==> src/rtl/aes_cipher_arbiter_pkg.sv <==
// rtl/aes_cipher_arbiter_pkg.sv - shared types for the two-requester AES cipher arbiter
//
// Holds the arbiter state encoding, the key-length encoding presented to the
// cipher core, and a small helper that turns a requester index into a one-hot grant.

package aes_cipher_arbiter_pkg;

    typedef enum logic [1:0] {
        ST_IDLE     = 2'd0,
        ST_KEY_SWAP = 2'd1,
        ST_SEND     = 2'd2,
        ST_RECV     = 2'd3
    } arb_state_e;

    typedef enum logic [1:0] {
        KEYLEN_128 = 2'b00,
        KEYLEN_192 = 2'b01,
        KEYLEN_256 = 2'b10
    } key_len_e;

    function automatic logic [1:0] req_onehot(input logic idx);
        return idx ? 2'b10 : 2'b01;
    endfunction

endpackage

==> src/rtl/aes_rr_arbiter2.sv <==
// rtl/aes_rr_arbiter2.sv - two-way round-robin grant decision
//
// Ports:
//   req_i   [1:0]  request vector (bit N = requester N)
//   last_i         index of the requester granted most recently
//   grant_o [1:0]  one-hot grant, 00 when nothing is requested

module aes_rr_arbiter2
    import aes_cipher_arbiter_pkg::*;
(
    input  logic [1:0] req_i,
    input  logic       last_i,
    output logic [1:0] grant_o
);

    always_comb begin
        grant_o = 2'b00;
        case (req_i)
            2'b01:   grant_o = 2'b01;
            2'b10:   grant_o = 2'b10;
            // On a tie the requester that did not go last wins.
            2'b11:   grant_o = req_onehot(~last_i);
            default: grant_o = 2'b00;
        endcase
    end

endmodule

==> src/rtl/aes_cipher_arbiter.sv <==
// rtl/aes_cipher_arbiter.sv - shares one AES cipher core between two block requesters
//
// Optional feature macro: AES_ARB_STATS_EN (per-requester completed-block counters).
//
// Ports:
//   Clk, Rst, En                  clock, sync active-high reset, enable (low = reset)
//   ReqKeyN / ReqKeyLenN          requester key (top-aligned) and length code
//   ReqKeyUpdateN                 pulse that latches the requester key
//   sN_axis_*                     128-bit plaintext block input per requester
//   mN_axis_*                     ciphertext byte stream output per requester
//   CipherKey / CipherKeyLen      key of the current owner, to the cipher core
//   CipherKeyUpdate / ...LenUpdate one-cycle load pulses to the cipher core
//   cipher_s_axis_*               block to the cipher core
//   cipher_m_axis_*               byte stream from the cipher core
//   Grant                         one-hot current owner, 00 when idle
//   BlockCnt0 / BlockCnt1         completed blocks per requester

module aes_cipher_arbiter
    import aes_cipher_arbiter_pkg::*;
#(
    parameter int STATS_W = 32
) (
    input  logic               Clk,
    input  logic               Rst,
    input  logic               En,
    input  logic [255:0]       ReqKey0,
    input  logic [255:0]       ReqKey1,
    input  logic [1:0]         ReqKeyLen0,
    input  logic [1:0]         ReqKeyLen1,
    input  logic               ReqKeyUpdate0,
    input  logic               ReqKeyUpdate1,
    input  logic [127:0]       s0_axis_tdata,
    input  logic               s0_axis_tvalid,
    output logic               s0_axis_tready,
    input  logic [127:0]       s1_axis_tdata,
    input  logic               s1_axis_tvalid,
    output logic               s1_axis_tready,
    output logic [7:0]         m0_axis_tdata,
    output logic               m0_axis_tvalid,
    input  logic               m0_axis_tready,
    output logic               m0_axis_tlast,
    output logic               m0_axis_tkeep,
    output logic [7:0]         m1_axis_tdata,
    output logic               m1_axis_tvalid,
    input  logic               m1_axis_tready,
    output logic               m1_axis_tlast,
    output logic               m1_axis_tkeep,
    output logic [255:0]       CipherKey,
    output logic [1:0]         CipherKeyLen,
    output logic               CipherKeyUpdate,
    output logic               CipherKeyLenUpdate,
    output logic [127:0]       cipher_s_axis_tdata,
    output logic               cipher_s_axis_tvalid,
    input  logic               cipher_s_axis_tready,
    input  logic [7:0]         cipher_m_axis_tdata,
    input  logic               cipher_m_axis_tvalid,
    output logic               cipher_m_axis_tready,
    input  logic               cipher_m_axis_tlast,
    output logic [1:0]         Grant,
    output logic [STATS_W-1:0] BlockCnt0,
    output logic [STATS_W-1:0] BlockCnt1
);

    logic blk_rst;
    assign blk_rst = Rst | ~En;

    arb_state_e   state_q, state_d;
    logic [1:0]   grant_q, grant_d;
    logic         last_q, last_d;
    logic         owner_q, owner_d;
    logic         owner_valid_q, owner_valid_d;
    logic [1:0]   dirty_q, dirty_d;
    logic [1:0]   dirty_clr;
    logic [255:0] key0_q, key1_q;
    logic [1:0]   keylen0_q, keylen1_q;

    logic [1:0]   arb_grant;
    logic         arb_sel;
    logic         sel;
    logic         m_last_hs;

    aes_rr_arbiter2 u_rr (
        .req_i   ({s1_axis_tvalid, s0_axis_tvalid}),
        .last_i  (last_q),
        .grant_o (arb_grant)
    );

    assign arb_sel   = arb_grant[1];
    assign sel       = grant_q[1];
    assign m_last_hs = (state_q == ST_RECV) && cipher_m_axis_tvalid
                       && cipher_m_axis_tready && cipher_m_axis_tlast;

    always_comb begin
        state_d       = state_q;
        grant_d       = grant_q;
        last_d        = last_q;
        owner_d       = owner_q;
        owner_valid_d = owner_valid_q;
        dirty_clr     = 2'b00;
        case (state_q)
            ST_IDLE: begin
                if (arb_grant != 2'b00) begin
                    grant_d = arb_grant;
                    if ((arb_sel != owner_q) || !owner_valid_q || dirty_q[arb_sel]) begin
                        state_d = ST_KEY_SWAP;
                        // Owner moves on entry to KEY_SWAP so that CipherKey already
                        // shows the new owner's key while the load pulse is high.
                        owner_d = arb_sel;
                    end else begin
                        state_d = ST_SEND;
                    end
                end
            end
            ST_KEY_SWAP: begin
                owner_valid_d = 1'b1;
                dirty_clr     = grant_q;
                state_d       = ST_SEND;
            end
            ST_SEND: begin
                if (cipher_s_axis_tready) begin
                    state_d = ST_RECV;
                end
            end
            ST_RECV: begin
                if (m_last_hs) begin
                    state_d = ST_IDLE;
                    grant_d = 2'b00;
                    last_d  = sel;
                end
            end
            default: state_d = ST_IDLE;
        endcase
        // A key latched in the same cycle as the swap keeps the requester dirty.
        dirty_d = (dirty_q & ~dirty_clr) | {ReqKeyUpdate1, ReqKeyUpdate0};
    end

    always_ff @(posedge Clk) begin
        if (blk_rst) begin
            state_q       <= ST_IDLE;
            grant_q       <= 2'b00;
            last_q        <= 1'b1;
            owner_q       <= 1'b0;
            owner_valid_q <= 1'b0;
            dirty_q       <= 2'b00;
            key0_q        <= '0;
            key1_q        <= '0;
            keylen0_q     <= KEYLEN_128;
            keylen1_q     <= KEYLEN_128;
        end else begin
            state_q       <= state_d;
            grant_q       <= grant_d;
            last_q        <= last_d;
            owner_q       <= owner_d;
            owner_valid_q <= owner_valid_d;
            dirty_q       <= dirty_d;
            if (ReqKeyUpdate0) begin
                key0_q    <= ReqKey0;
                keylen0_q <= ReqKeyLen0;
            end
            if (ReqKeyUpdate1) begin
                key1_q    <= ReqKey1;
                keylen1_q <= ReqKeyLen1;
            end
        end
    end

    always_comb begin
        CipherKey            = owner_q ? key1_q : key0_q;
        CipherKeyLen         = owner_q ? keylen1_q : keylen0_q;
        CipherKeyUpdate      = 1'b0;
        CipherKeyLenUpdate   = 1'b0;
        cipher_s_axis_tdata  = '0;
        cipher_s_axis_tvalid = 1'b0;
        cipher_m_axis_tready = 1'b0;
        s0_axis_tready       = 1'b0;
        s1_axis_tready       = 1'b0;
        m0_axis_tdata        = '0;
        m0_axis_tvalid       = 1'b0;
        m0_axis_tlast        = 1'b0;
        m0_axis_tkeep        = 1'b0;
        m1_axis_tdata        = '0;
        m1_axis_tvalid       = 1'b0;
        m1_axis_tlast        = 1'b0;
        m1_axis_tkeep        = 1'b0;
        case (state_q)
            ST_KEY_SWAP: begin
                CipherKeyUpdate    = 1'b1;
                CipherKeyLenUpdate = 1'b1;
            end
            ST_SEND: begin
                cipher_s_axis_tvalid = 1'b1;
                cipher_s_axis_tdata  = sel ? s1_axis_tdata : s0_axis_tdata;
                s0_axis_tready       = ~sel & cipher_s_axis_tready;
                s1_axis_tready       = sel & cipher_s_axis_tready;
            end
            ST_RECV: begin
                cipher_m_axis_tready = sel ? m1_axis_tready : m0_axis_tready;
                if (sel) begin
                    m1_axis_tdata  = cipher_m_axis_tdata;
                    m1_axis_tvalid = cipher_m_axis_tvalid;
                    m1_axis_tlast  = cipher_m_axis_tlast;
                    m1_axis_tkeep  = 1'b1;
                end else begin
                    m0_axis_tdata  = cipher_m_axis_tdata;
                    m0_axis_tvalid = cipher_m_axis_tvalid;
                    m0_axis_tlast  = cipher_m_axis_tlast;
                    m0_axis_tkeep  = 1'b1;
                end
            end
            default: ;
        endcase
    end

    assign Grant = grant_q;

`ifdef AES_ARB_STATS_EN
    logic [STATS_W-1:0] cnt0_q, cnt1_q;

    always_ff @(posedge Clk) begin
        if (blk_rst) begin
            cnt0_q <= '0;
            cnt1_q <= '0;
        end else if (m_last_hs) begin
            if (sel) begin
                cnt1_q <= cnt1_q + STATS_W'(1);
            end else begin
                cnt0_q <= cnt0_q + STATS_W'(1);
            end
        end
    end

    assign BlockCnt0 = cnt0_q;
    assign BlockCnt1 = cnt1_q;
`else
    assign BlockCnt0 = '0;
    assign BlockCnt1 = '0;
`endif

endmodule

==> config.mk <==
export PLATFORM = asap7
export DESIGN_NAME = aes_cipher_arbiter
export DESIGN_NICKNAME = d
export VERILOG_FILES = /design/src/rtl/aes_cipher_arbiter_pkg.sv /design/src/rtl/aes_rr_arbiter2.sv /design/src/rtl/aes_cipher_arbiter.sv
export SDC_FILE = /design/constraint.sdc
export NUM_CORES = 1
export LEC_CHECK = 0
export BUFFER_PORTS_ARGS = -buffer_cell BUFx2_ASAP7_75t_R
export CORE_AREA = 1 1 42.5 42.7
export CORNER = BC
export CTS_CLUSTER_SIZE = 10
export DETAILED_ROUTE_END_ITERATION = 12
export DIE_AREA = 0 0 43.5 43.7
export PLACE_DENSITY = 0.52
export SLEW_MARGIN = 15
export SYNTH_ARGS = -nofsm -noshare
export SYNTH_HDL_FRONTEND = slang
export SYNTH_HIERARCHICAL = 1
export SYNTH_MINIMUM_KEEP_SIZE = 0
export SYNTH_SLANG_ARGS = --single-unit
==> constraint.sdc <==
# times in ps, capacitances in fF
create_clock -name Clk -period 190 [get_ports Clk]
set_input_delay 28.5 -clock Clk [delete_from_list [all_inputs] [get_ports Clk]]
set_output_delay 28.5 -clock Clk [all_outputs]
set_load 0.5 [all_outputs]
## Yosys cells after proc, flatten, opt, wreduce, memory -nomap -nowiden

Index checks and enable logic that the tools add are counted.

| word-level totals | value |
|---|---|
| bits in latches | 0 |
| flip-flop bits (word level) | 525 |
| memory bits (writable) | 0 |
| bits of input ports | 792 |
| logic and storage cells | 80 |
| memory bits (read-only) | 0 |
| output and inout bits | 480 |
| memories | 0 |

| cells by class | value |
|---|---|
| multiplexer cells | 38 |
| shifts and indexed selects | 0 |
| bitwise logic cells | 8 |
| reductions and logical operators | 13 |
| multipliers | 0 |
| $add $sub $neg | 0 |
| $lt $le $gt $ge | 1 |
| equality and inequality tests | 10 |
| divide/modulo/power cells | 0 |

Operators by type and width:

| kind | number |
|---|---|
| $mux 128 | 2 |
| $mux 256 | 1 |
| $mux 8 | 4 |
| $mux 1 | 20 |
| $mux 2 | 8 |
| $reduce_and 3->1 | 3 |
| $eq 2x2->1 const B | 4 |
| $pmux 2 s4 | 1 |
| $ne 2x2->1 const B | 3 |
| $pmux 2 s3 | 1 |
| $eq 2x1->1 const B | 2 |
| $pmux 2 s2 | 1 |
| $reduce_bool 2->1 | 2 |
| $logic_and 1x1->1 | 3 |
| $and 1x1->1 | 2 |
| $and 2x2->2 | 1 |
| $logic_not 2->1 | 1 |
| $logic_or 1x1->1 | 2 |
| $lt 1x2->1 const B | 1 |
| $not 1->1 | 2 |
| $not 2->2 | 1 |
| $or 2x2->2 | 1 |
| $reduce_and 2->1 | 1 |
| $logic_not 1->1 | 1 |
| other kinds (2) | 2 |

## Logic depth before layout (Yosys ltp)

Gate-level depths: netlist of the first run.

| depth | value |
|---|---|
| word-level depth | 8 |
| gate-level depth with buffers | 7 |

## Hierarchy

The synthesis of the first run kept the hierarchy.

Modules (own cells, without submodules):

| module | cells an instance | times used | seq. area each (µm²) | area an instance (µm²) |
|---|---|---|---|---|
| aes_cipher_arbiter | 3393 | 1 | 153.090 | 395.570 |
| aes_rr_arbiter2 | 3 | 1 | 0.000 | 0.277 |

## Worst setup path before layout of the first run

OpenSTA, ideal clock, no wires.

| timing path | value |
|---|---|
| path kind | reg-to-output |
| from | reg state_q[0] |
| to | out cipher_s_axis_tdata[100] |
| path buffers | 2 |
| path slack | 10.1 ps |
| cell stages (with the launch flop) | 6 |
| arrival | 151.4 ps |
| cell sequence | DFFHQNx1 > INVx1 > NOR2x1 > BUFx2 > BUFx2 > AND2x2 |

| on the way | value |
|---|---|
| longest elaborated chain between the ends | 2 |

Ends and longest elaborated chain:

| element | line | text |
|---|---|---|
| start: declaration | aes_cipher_arbiter.sv:67 | `arb_state_e state_q, state_d;` |
| start signal: assignment | aes_cipher_arbiter.sv:150 | `state_q <= state_d;` |
| $eq 2x2->1 | aes_cipher_arbiter.sv:185 | `case (state_q)` |
| $mux 128 | aes_cipher_arbiter.sv:185 |  |
| end: declaration | aes_cipher_arbiter.sv:52 | `output logic [127:0] cipher_s_axis_tdata,` |

Every way passes these cells.

## Worst setup path in the final report of the first run

| timing path | value |
|---|---|
| from | reg state_q[1] |
| to | out cipher_s_axis_tdata[112] |

The elaborated chain is that of the path after synthesis.

==> results.py, run 1 <==
metrics = {
    "status": {
        "status": "finished with violations",
        "violations": "setup timing",
    },
    "floorplan": {
        "design.die.area_um2": 1900,
        "start_util_pct": 23.0,
        "row_count": 154,
        "io_pins": 1272,
        "core_area_um2": 1720,
        "die_x_um": 43.5,
        "die_h_um": 43.7,
    },
    "power_and_ir_drop": {
        "clkPwrFrac_pct": 38.4,
        "p_sw_mw": 3.11,
        "p_int_mw": 9.08,
        "vdd_drop_max_mv": 14.0,
        "combPwrFrac_pct": 24.5,
        "power_density_nw_per_um2": 18700,
        "finalPower_mw": 12.2,
        "p_leak_nw": 453,
        "p_sw_share_pct": 25.5,
        "pwr-share-seq_pct": 37.0,
    },
    "timing": {
        "finalHoldViolCount": 0,
        "fmax_ghz": 3.51,
        "period_share_pct": 150,
        "period_minus_slack_ps": 285,
        "worst_pin_slew_ps": 114,
        "setup_viol": 418,
        "fin_ws_ps": -95.2,
        "fin_setup_tns_ps": -33978,
        "finalHoldWorstSlack_ps": 2.18,
        "slew_headroom_pct": 64.3,
        "drv_slew": 0,
        "rsz0062_at_grt": "true",
        "fin_skew_ps": 4.85,
    },
    "placed_design": {
        "place_ws_ps": -15.6,
        "routabilityCongestion": 0.734,
        "dp_hpwl_um": 13100,
        "dpl_cell_area_um2": 492,
        "port_buffers": 1207,
    },
    "clock_network": {
        "clock_sinks": 525,
        "insertion_delay_ps": 81,
        "path_clk_slew_ps": 10,
        "cts_tree": "done",
        "numCtsBuffers": 58,
        "htreeDepth": 2,
        "clock-root-buffer": "BUFx8",
        "cts_buffer_depth": 3,
    },
    "critical_path": {
        "critPathKind": "reg -> out",
        "crit_required_ps": 162,
        "crit_path_end_kind": "primary output",
        "critPathMaxFanout": 65,
        "crit_arrival_ps": 257,
        "worst_setup_path_start_kind": "flip-flop",
    },
    "yosys": {
        "synthesis.area_um2": 396,
        "postSynthAreaPerCell_um2": 0.117,
        "yosysTopAreaCell": "DFFHQNx1",
        "synth.distinct_cells": 24,
        "yosys-top-cells-area": "DFFHQNx1 39%, NAND2x1 17%, OA211x2 15%",
        "synth-seq-area-share_pct": 38.7,
        "yosysWarnings": 33,
        "yosys_register_bits": 525,
        "yosysTopAreaCellShare_pct": 38.7,
        "postSynthCellCount": 3396,
    },
    "grt": {
        "grt_pass1_wl_um": 23100,
        "track_usage_pct": 10.1,
        "grt_pass1_vias": 37100,
        "grt_overflow": 0,
        "grt_start_max_net_pins": 66,
    },
    "flow_run": {
        "max-cap-violations": 0,
    },
    "final_layout": {
        "final_area_um2": 652,
        "fill_cells": 8344,
        "multi_input_area_um2": 198,
        "final-seq-area_um2": 153,
        "drive_gt1_share_pct": 68.3,
        "syn2layout_area_growth_pct": 64.8,
        "nNetsFinal": 7111,
        "antenna_cells": 0,
    },
    "routing": {
        "first_pass_iters": 4,
        "drc": 0,
        "ant_nets": 0,
        "drt-vias-per-instance": 6.37,
        "vias": 42800,
        "route.final.wire_length_um": 17300,
        "wl_per_cell_um": 2.58,
        "drtIter0Drc": 779,
    },
    "min_path": {
        "hp-class": "in -> reg",
    },
}
## what timing repair did
action	CTS	global route
cloned	18	4
endpoints found under the hold margin	524	420
pin swaps	38	9
setup endpoints to repair	415	418
setup buffers	12	11
hold buffers	996	738
resized for setup	183	36
## synth_stat cells
cell,number
NOR2x2,1
BUFx2,337
AND2x2,261
DFFHQNx1,525
OR2x2,1
OR3x1,2
AO21x1,131
INVx1,527
OA21x2,265
AND3x1,24
OA211x2,520
BUFx3,4
OR4x1,1
NOR2x1,3
BUFx6f,2
AO221x1,1
NAND2x2,1
INVx2,2
AND4x1,1
AOI211x1,1
NAND2x1,780
AOI21x1,4
TIELOx1,1
AND3x4,1
## metal layers
metal / vias up / routed length, µm / track usage [%]
M7: - / 22 / 0.0988
M6: 8 / 1 / 0.0515
M5: 12 / 1390 / 4.94
M4: 889 / 1830 / 4.38
M3: 2996 / 8450 / 21.1
M2: 22300 / 5650 / 18.8
M1: 16600 / - / -
## metrics by stage
stage	instances	utilization (%)
floorplan	3459	-
global placement	4867	28.6
detailed placement	4867	28.6
CTS	5967	34.6
global route	6719	37.8
finish	6719	37.8
## cell type report
class	instances	share of cell area [%]
multi-input combinational	1998	30.3
clock inverter	3	0.101
tie	64	0.429
timing repair buffer	3143	37.5
sequential	525	23.5
clock buffer	71	2.92
inverter	529	3.58
tap	386	1.73
## logic make-up after synthesis
family | share of synthesized area (%)
flops | 38.7
other cells | 0.0110
simple gates | 23.8
compound gates | 25.2
buf+inv | 12.2
## flip-flops by register name (all words and copies together), names as in the netlist
name           count
key1_q           256
state_q            2
Grant              2
dirty_q            2
owner_q            1
keylen0_q          2
owner_valid_q      1
keylen1_q          2
key0_q           256
last_q             1
## layout by cell type, fill, tap and decap left out, types with 84 or more instances in the layout
master / instances
BUFx2: 2900
NAND2x1: 732
INVx1: 525
DFFHQNx1: 522
OA211x2: 520
OA21x2: 265
AND2x2: 255
AO21x1: 128
BUFx3: 122
BUFx6f: 84
## worst max-delay path, cell delays in order (launching register included)
cell and delay (ps):
DFFHQNx2 49, NOR2x2 18, BUFx24 24, AND2x2 35, BUFx2 14
## power by group through the flow
stage | Sequential (mW) | Clock [mW] | Combinational [mW]
3_5_place_dp | 4.61 | 0 | 2.11
2_1_floorplan | 4.60 | 0 | 1.29
5_1_grt | 4.51 | 4.88 | 3.11
6_report | 4.51 | 4.69 | 2.99
4_1_cts | 4.51 | 4.77 | 2.62
3_3_place_gp | 4.61 | 0 | 2.11
## final timing paths
| path | from | cells after the start | to | slack [ps] |
|---|---|---|---|---|
| setup / recovery | state_q[1] | 4 | cipher_s_axis_tdata[112] | -95 |
| hold / removal | ReqKey1[9] | 5 | key1_q[9] | 2 |
| setup reg to reg | Grant[1] | 7 | state_q[1] | -3 |
| hold reg to reg | owner_valid_q | 2 | owner_valid_q | 50 |
(Power assumes the default switching activity.)
==> run 2: changes to the inputs <==
--- a/config.mk
+++ b/config.mk
@@ -6,12 +6,14 @@
 export NUM_CORES = 1
 export LEC_CHECK = 0
 export BUFFER_PORTS_ARGS = -buffer_cell BUFx2_ASAP7_75t_R
+export CAP_MARGIN = 15
 export CORE_AREA = 1 1 42.5 42.7
 export CORNER = BC
 export CTS_CLUSTER_SIZE = 10
 export DETAILED_ROUTE_END_ITERATION = 12
 export DIE_AREA = 0 0 43.5 43.7
 export PLACE_DENSITY = 0.52
+export RECOVER_POWER = 50
 export SLEW_MARGIN = 15
 export SYNTH_ARGS = -nofsm -noshare
 export SYNTH_HDL_FRONTEND = slang
==> run 2 against run 1 <==
The run still ends with setup timing unresolved. Setup slack worse by 6.0 ps. Sequential power about the same. First-iteration DRC count up 1.3%. Flip-flop and latch count unchanged. Maximum frequency down 2.1%. Non-clock buffer count unchanged. Combinational power about the same. Global-route usage unchanged. Wire length about the same. Final area down 0.20%. Worst hold slack better by 0.078 ps. Highest routed layer unchanged.
==> results.py, run 2 (synthesis gave the netlist of run 1 again) <==
metrics = {
    "status": {
        "status": "finished with violations",
        "violations": "setup timing",
    },
    "timing": {
        "fmax_ghz": 3.43,
        "rsz0062_at_grt": "true",
        "fin_ws_ps": -101,
        "slew_headroom_pct": 52.3,
        "fin_setup_tns_ps": -34465,
        "period_share_pct": 153,
        "setup_viol": 428,
        "worst_pin_slew_ps": 153,
        "period_minus_slack_ps": 291,
        "finalHoldViolCount": 0,
        "fin_skew_ps": 4.73,
        "drv_slew": 0,
    },
    "min_path": {
        "whs_path_depth": 5,
        "worstHoldEndpoint": "key1_q[9]",
        "hp-class": "in -> reg",
        "min_from": "ReqKey1[9]",
    },
    "power_and_ir_drop": {
        "p_sw_mw": 3.11,
        "vdd_drop_max_mv": 14.0,
        "pwr-share-seq_pct": 37.0,
        "p_sw_share_pct": 25.5,
        "p_int_mw": 9.07,
        "clkPwrFrac_pct": 38.5,
        "power_density_nw_per_um2": 18700,
        "p_leak_nw": 451,
        "combPwrFrac_pct": 24.5,
    },
    "floorplan": {
        "die_h_um": 43.7,
        "core_area_um2": 1720,
        "row_count": 154,
        "design.die.area_um2": 1900,
        "die_x_um": 43.5,
        "start_util_pct": 23.0,
        "io_pins": 1272,
    },
    "routing": {
        "route.final.wire_length_um": 17400,
        "wl_per_cell_um": 2.58,
        "ant_nets": 0,
        "drt-vias-per-instance": 6.38,
        "first_pass_iters": 4,
        "drc": 0,
        "drtIter0Drc": 789,
        "vias": 42900,
    },
    "grt": {
        "grt_overflow": 0,
        "track_usage_pct": 10.1,
        "grt_pass1_wl_um": 23100,
        "grt_start_max_net_pins": 66,
        "grt_pass1_vias": 37100,
    },
    "critical_path": {
        "r2r_end": "state_q[1]",
        "r2r-start": "Grant[1]",
        "max_stage_delay_ps": 51,
        "cp_cell_sequence": "NOR2x2 > BUFx24 > AND2x2 > BUFx2",
        "critPathKind": "reg -> out",
        "worst_setup_path_start_kind": "flip-flop",
        "reg2regPathDepth": 7,
        "crit_path_end_kind": "primary output",
        "critPathMaxFanout": 65,
        "rrSetupSlack_ps": -2,
        "crit_slowest_cell": "DFFHQNx1",
        "crit_required_ps": 162,
        "crit_arrival_ps": 263,
    },
    "clock_network": {
        "clock-root-buffer": "BUFx8",
        "cts_buffer_depth": 3,
        "path_clk_slew_ps": 10,
        "cts_tree": "done",
        "htreeDepth": 2,
        "numCtsBuffers": 58,
        "clock_sinks": 525,
        "insertion_delay_ps": 81,
    },
    "final_layout": {
        "drive_gt1_share_pct": 68.3,
        "nNetsFinal": 7111,
        "reg_top3": "key0_q x256, key1_q x256",
        "multi_input_area_um2": 198,
        "syn2layout_area_growth_pct": 64.5,
        "final_cell_mix": "2925 x BUFx2, 732 x NAND2x1, 525 x INVx1",
        "final-seq-area_um2": 153,
        "layout_commonest_cell": "BUFx2",
        "antenna_cells": 0,
        "post-route-util_pct": 37.8,
        "fill_cells": 8349,
    },
    "placed_design": {
        "routabilityCongestion": 0.734,
        "dp_hpwl_um": 13100,
        "port_buffers": 1207,
    },
    "flow_run": {
        "max-cap-violations": 0,
    },
}
-- run 2: final cells by class --
class	count	area share [%]
inverter	529	3.58
clock buffer	71	2.93
clock inverter	3	0.101
tap	386	1.73
timing repair buffer	3143	37.4
tie	64	0.430
multi-input combinational	1998	30.3
sequential	525	23.5
-- run 2: power by group through the flow --
stage | Clock, mW | Combinational, mW | Sequential [mW]
3_5_place_dp | 0 | 2.11 | 4.61
3_3_place_gp | 0 | 2.11 | 4.61
5_1_grt | 4.88 | 3.10 | 4.51
4_1_cts | 4.77 | 2.62 | 4.51
2_1_floorplan | 0 | 1.29 | 4.60
6_report | 4.69 | 2.98 | 4.51
-- run 2: through the flow --
stage	setup WS (ps)	hold slack (ps)	instances	total power, mW	cell area [µm²]
after floorplan	10.1	32.6	3459	5.89	399
after global placement	-13.1	38.3	4867	6.73	492
after detailed placement	-15.6	38.4	4867	6.73	492
after CTS	-96.4	-35.0	5967	11.9	596
after global routing	-111	-0.426	6719	12.5	651
final	-101	2.26	6719	12.2	651
-- run 2: worst max-delay path by stage --
stage                from                        to  slack (ps)  depth (start not counted)
3_3_place_gp      owner_q             CipherKey[85]         -13                          6
2_1_floorplan  state_q[0]  cipher_s_axis_tdata[100]          10                          5
4_1_cts           owner_q             CipherKey[98]         -96                          6
3_5_place_dp      owner_q             CipherKey[81]         -16                          6
6_report       state_q[1]  cipher_s_axis_tdata[112]        -101                          4
5_1_grt           owner_q             CipherKey[67]        -111                          6
-- run 2: repair_timing --
item	in CTS	in global routing
hold buffers	996	738
resized for setup	183	36
setup endpoints to repair	415	418
gates cloned	18	4
setup buffers	12	11
pin swaps	38	9
hold endpoints to repair	524	420
-- run 2: layer usage --
metal	vias up	wire length, µm	GRT usage, %
M6	6	3	0.0515
M5	12	1390	4.94
M1	16600	-	-
M7	-	25	0.0988
M2	22400	5660	18.8
M3	2992	8450	21.1
M4	884	1830	4.38
-- run 2: critical path: cells and delay by family (launching register included) --
kind | cells | cell delay (ps)
buffers and inverters | 2 | 39
flip-flops | 1 | 51
AND/OR/NAND/NOR | 2 | 56
==> run 3: changes to the inputs <==
--- a/config.mk
+++ b/config.mk
@@ -7,12 +7,12 @@
 export LEC_CHECK = 0
 export BUFFER_PORTS_ARGS = -buffer_cell BUFx2_ASAP7_75t_R
 export CAP_MARGIN = 15
-export CORE_AREA = 1 1 42.5 42.7
+export CORE_AREA = 1 1 42.1 42.3
 export CORNER = BC
 export CTS_CLUSTER_SIZE = 10
 export DETAILED_ROUTE_END_ITERATION = 12
-export DIE_AREA = 0 0 43.5 43.7
-export PLACE_DENSITY = 0.52
+export DIE_AREA = 0 0 43.1 43.3
+export PLACE_DENSITY = 0.53
 export RECOVER_POWER = 50
 export SLEW_MARGIN = 15
 export SYNTH_ARGS = -nofsm -noshare
==> run 3 against run 2 <==
The run still ends with setup timing unresolved. Largest power group unchanged. Clock skew is 7.9 ps higher. Sequential power hardly changed. Critical path depth is 3 higher. Non-clock buffer count is 20 higher. Wire length is 0.82% higher. Clock power is 0.9% higher. Sequential share of layout area is 0.084 points lower. Power is 0.47% higher.
==> results.py, run 3 (synthesis gave the netlist of run 1 again) <==
metrics = {
    "min_path": {
        "hp-class": "in -> reg",
    },
    "clock_network": {
        "cts_tree": "done",
        "clock-root-buffer": "BUFx8",
        "path_clk_slew_ps": 10,
        "numCtsBuffers": 58,
        "htreeDepth": 2,
        "insertion_delay_ps": 88,
        "clock_sinks": 525,
        "cts_buffer_depth": 3,
    },
    "placed_design": {
        "port_buffers": 1207,
        "routabilityCongestion": 0.860,
        "place_ws_ps": -11.1,
        "placedCellCount": 4858,
        "dp_hpwl_um": 13200,
    },
    "power_and_ir_drop": {
        "p_int_mw": 9.08,
        "p_sw_share_pct": 25.8,
        "combPwrFrac_pct": 24.5,
        "vdd_drop_max_mv": 7.72,
        "p_leak_nw": 457,
        "finalPower_mw": 12.2,
        "pwr-share-seq_pct": 36.8,
        "power_density_nw_per_um2": 18700,
        "clkPwrFrac_pct": 38.7,
        "p_sw_mw": 3.16,
    },
    "timing": {
        "fin_ws_ps": -96.5,
        "period_minus_slack_ps": 287,
        "drv_slew": 0,
        "slew_headroom_pct": 50.5,
        "period_share_pct": 151,
        "finalHoldViolCount": 0,
        "setup_viol": 432,
        "rsz0062_at_grt": "true",
        "finalHoldWorstSlack_ps": 1.49,
        "fin_skew_ps": 12.6,
        "fmax_ghz": 3.49,
        "worst_pin_slew_ps": 159,
    },
    "floorplan": {
        "die_h_um": 43.3,
        "design.die.area_um2": 1870,
        "die_x_um": 43.1,
        "core_area_um2": 1680,
        "start_util_pct": 23.5,
        "io_pins": 1272,
        "row_count": 152,
    },
    "critical_path": {
        "worst_setup_path_start_kind": "flip-flop",
        "crit_top_cell": "BUFx6f",
        "crit_required_ps": 162,
        "crit_slowest_cell": "DFFHQNx3",
        "crit_family": "buffers and inverters",
        "critPathMaxFanout": 10,
        "max_stage_delay_ps": 53,
        "critPathKind": "reg -> out",
        "path_buf_inv": 5,
        "crit_path_end_kind": "primary output",
        "crit_arrival_ps": 258,
        "cp_cell_sequence": "BUFx6f > BUFx12f > BUFx16f > BUFx6f > NAND2x2 > OA21x2 > BUFx3",
    },
    "routing": {
        "ant_nets": 0,
        "wl_per_cell_um": 2.60,
        "route.final.wire_length_um": 17500,
        "first_pass_iters": 4,
        "drtIter0Drc": 752,
        "vias": 43100,
        "drt-vias-per-instance": 6.39,
        "drc": 0,
    },
    "grt": {
        "grt_overflow": 0,
        "track_usage_pct": 10.3,
        "grt_pass1_wl_um": 23100,
        "grt_pass1_vias": 36800,
        "grt_start_max_net_pins": 57,
    },
    "flow_run": {
        "max-cap-violations": 0,
    },
    "final_layout": {
        "antenna_cells": 0,
        "final_cell_mix": "2974 x BUFx2, 751 x NAND2x1, 527 x INVx1",
        "nNetsFinal": 7131,
        "layout_commonest_cell": "BUFx2",
        "reg_top3": "key0_q x256, key1_q x256",
        "final_cells": 6738,
        "drive_gt1_share_pct": 68.1,
        "syn2layout_area_growth_pct": 65.1,
    },
    "status": {
        "status": "finished with violations",
        "violations": "setup timing",
    },
}
-- run 3: area by class of cell --
class	instances	area [µm²]
inverters	529	23.3
clock inverters	4	1.33
well taps	381	11.1
tie cells	64	2.80
fillers	8075	1030
clock buffers	74	19.0
multi-input cells	1998	198
flip-flops and latches	525	153
repair buffers	3163	245
-- run 3: worst paths after layout --
kind,start,to,slack [ps],depth (start not counted)
setup reg to reg,owner_q,state_q[0],-16,7
setup / recovery,owner_q,CipherKey[230],-97,7
hold reg to reg,last_q,last_q,45,2
hold / removal,Rst,owner_q,1,6
-- run 3: worst reg2reg max path: stages (launching register included) --
cell      delay [ps]
DFFHQNx3          53
BUFx12f           19
BUFx6f            20
NAND2x1           20
OR3x1             13
AND4x1            32
OR2x2             19
OA21x2            14
-- run 3: timing repair --
action	in CTS	in global routing
endpoints found under the setup margin	419	418
resized for setup	144	93
pin swaps	8	37
setup buffers	8	13
gates cloned	20	6
hold buffers	994	762
hold endpoints to repair	524	422
-- run 3: layer usage --
metal / share of wire, % / routed length [µm] / track usage (%)
M2: 32 / 5680 / 19.5
M4: 11 / 1950 / 4.72
M5: 8.2 / 1440 / 5.23
M3: 48 / 8370 / 21.0
M6: 0.023 / 4 / 0
M7: 0.30 / 53 / 0.119
-- run 3: per-stage QoR --
stage,TNS [ps],util [%],instance area (µm²)
2_1_floorplan,0,-,399
3_3_place_gp,-347,29.2,492
3_5_place_dp,-219,29.2,492
4_1_cts,-39329,35.3,595
5_1_grt,-41005,38.8,654
6_report,-35328,38.8,654
-- run 3: power by group through the flow --
| stage | logic, mW | clock network [mW] | registers, mW |
|---|---|---|---|
| 2_1_floorplan | 1.29 | 0 | 4.60 |
| 3_3_place_gp | 2.12 | 0 | 4.61 |
| 3_5_place_dp | 2.12 | 0 | 4.61 |
| 4_1_cts | 2.62 | 4.80 | 4.51 |
| 5_1_grt | 3.12 | 4.94 | 4.51 |
| 6_report | 3.00 | 4.73 | 4.51 |
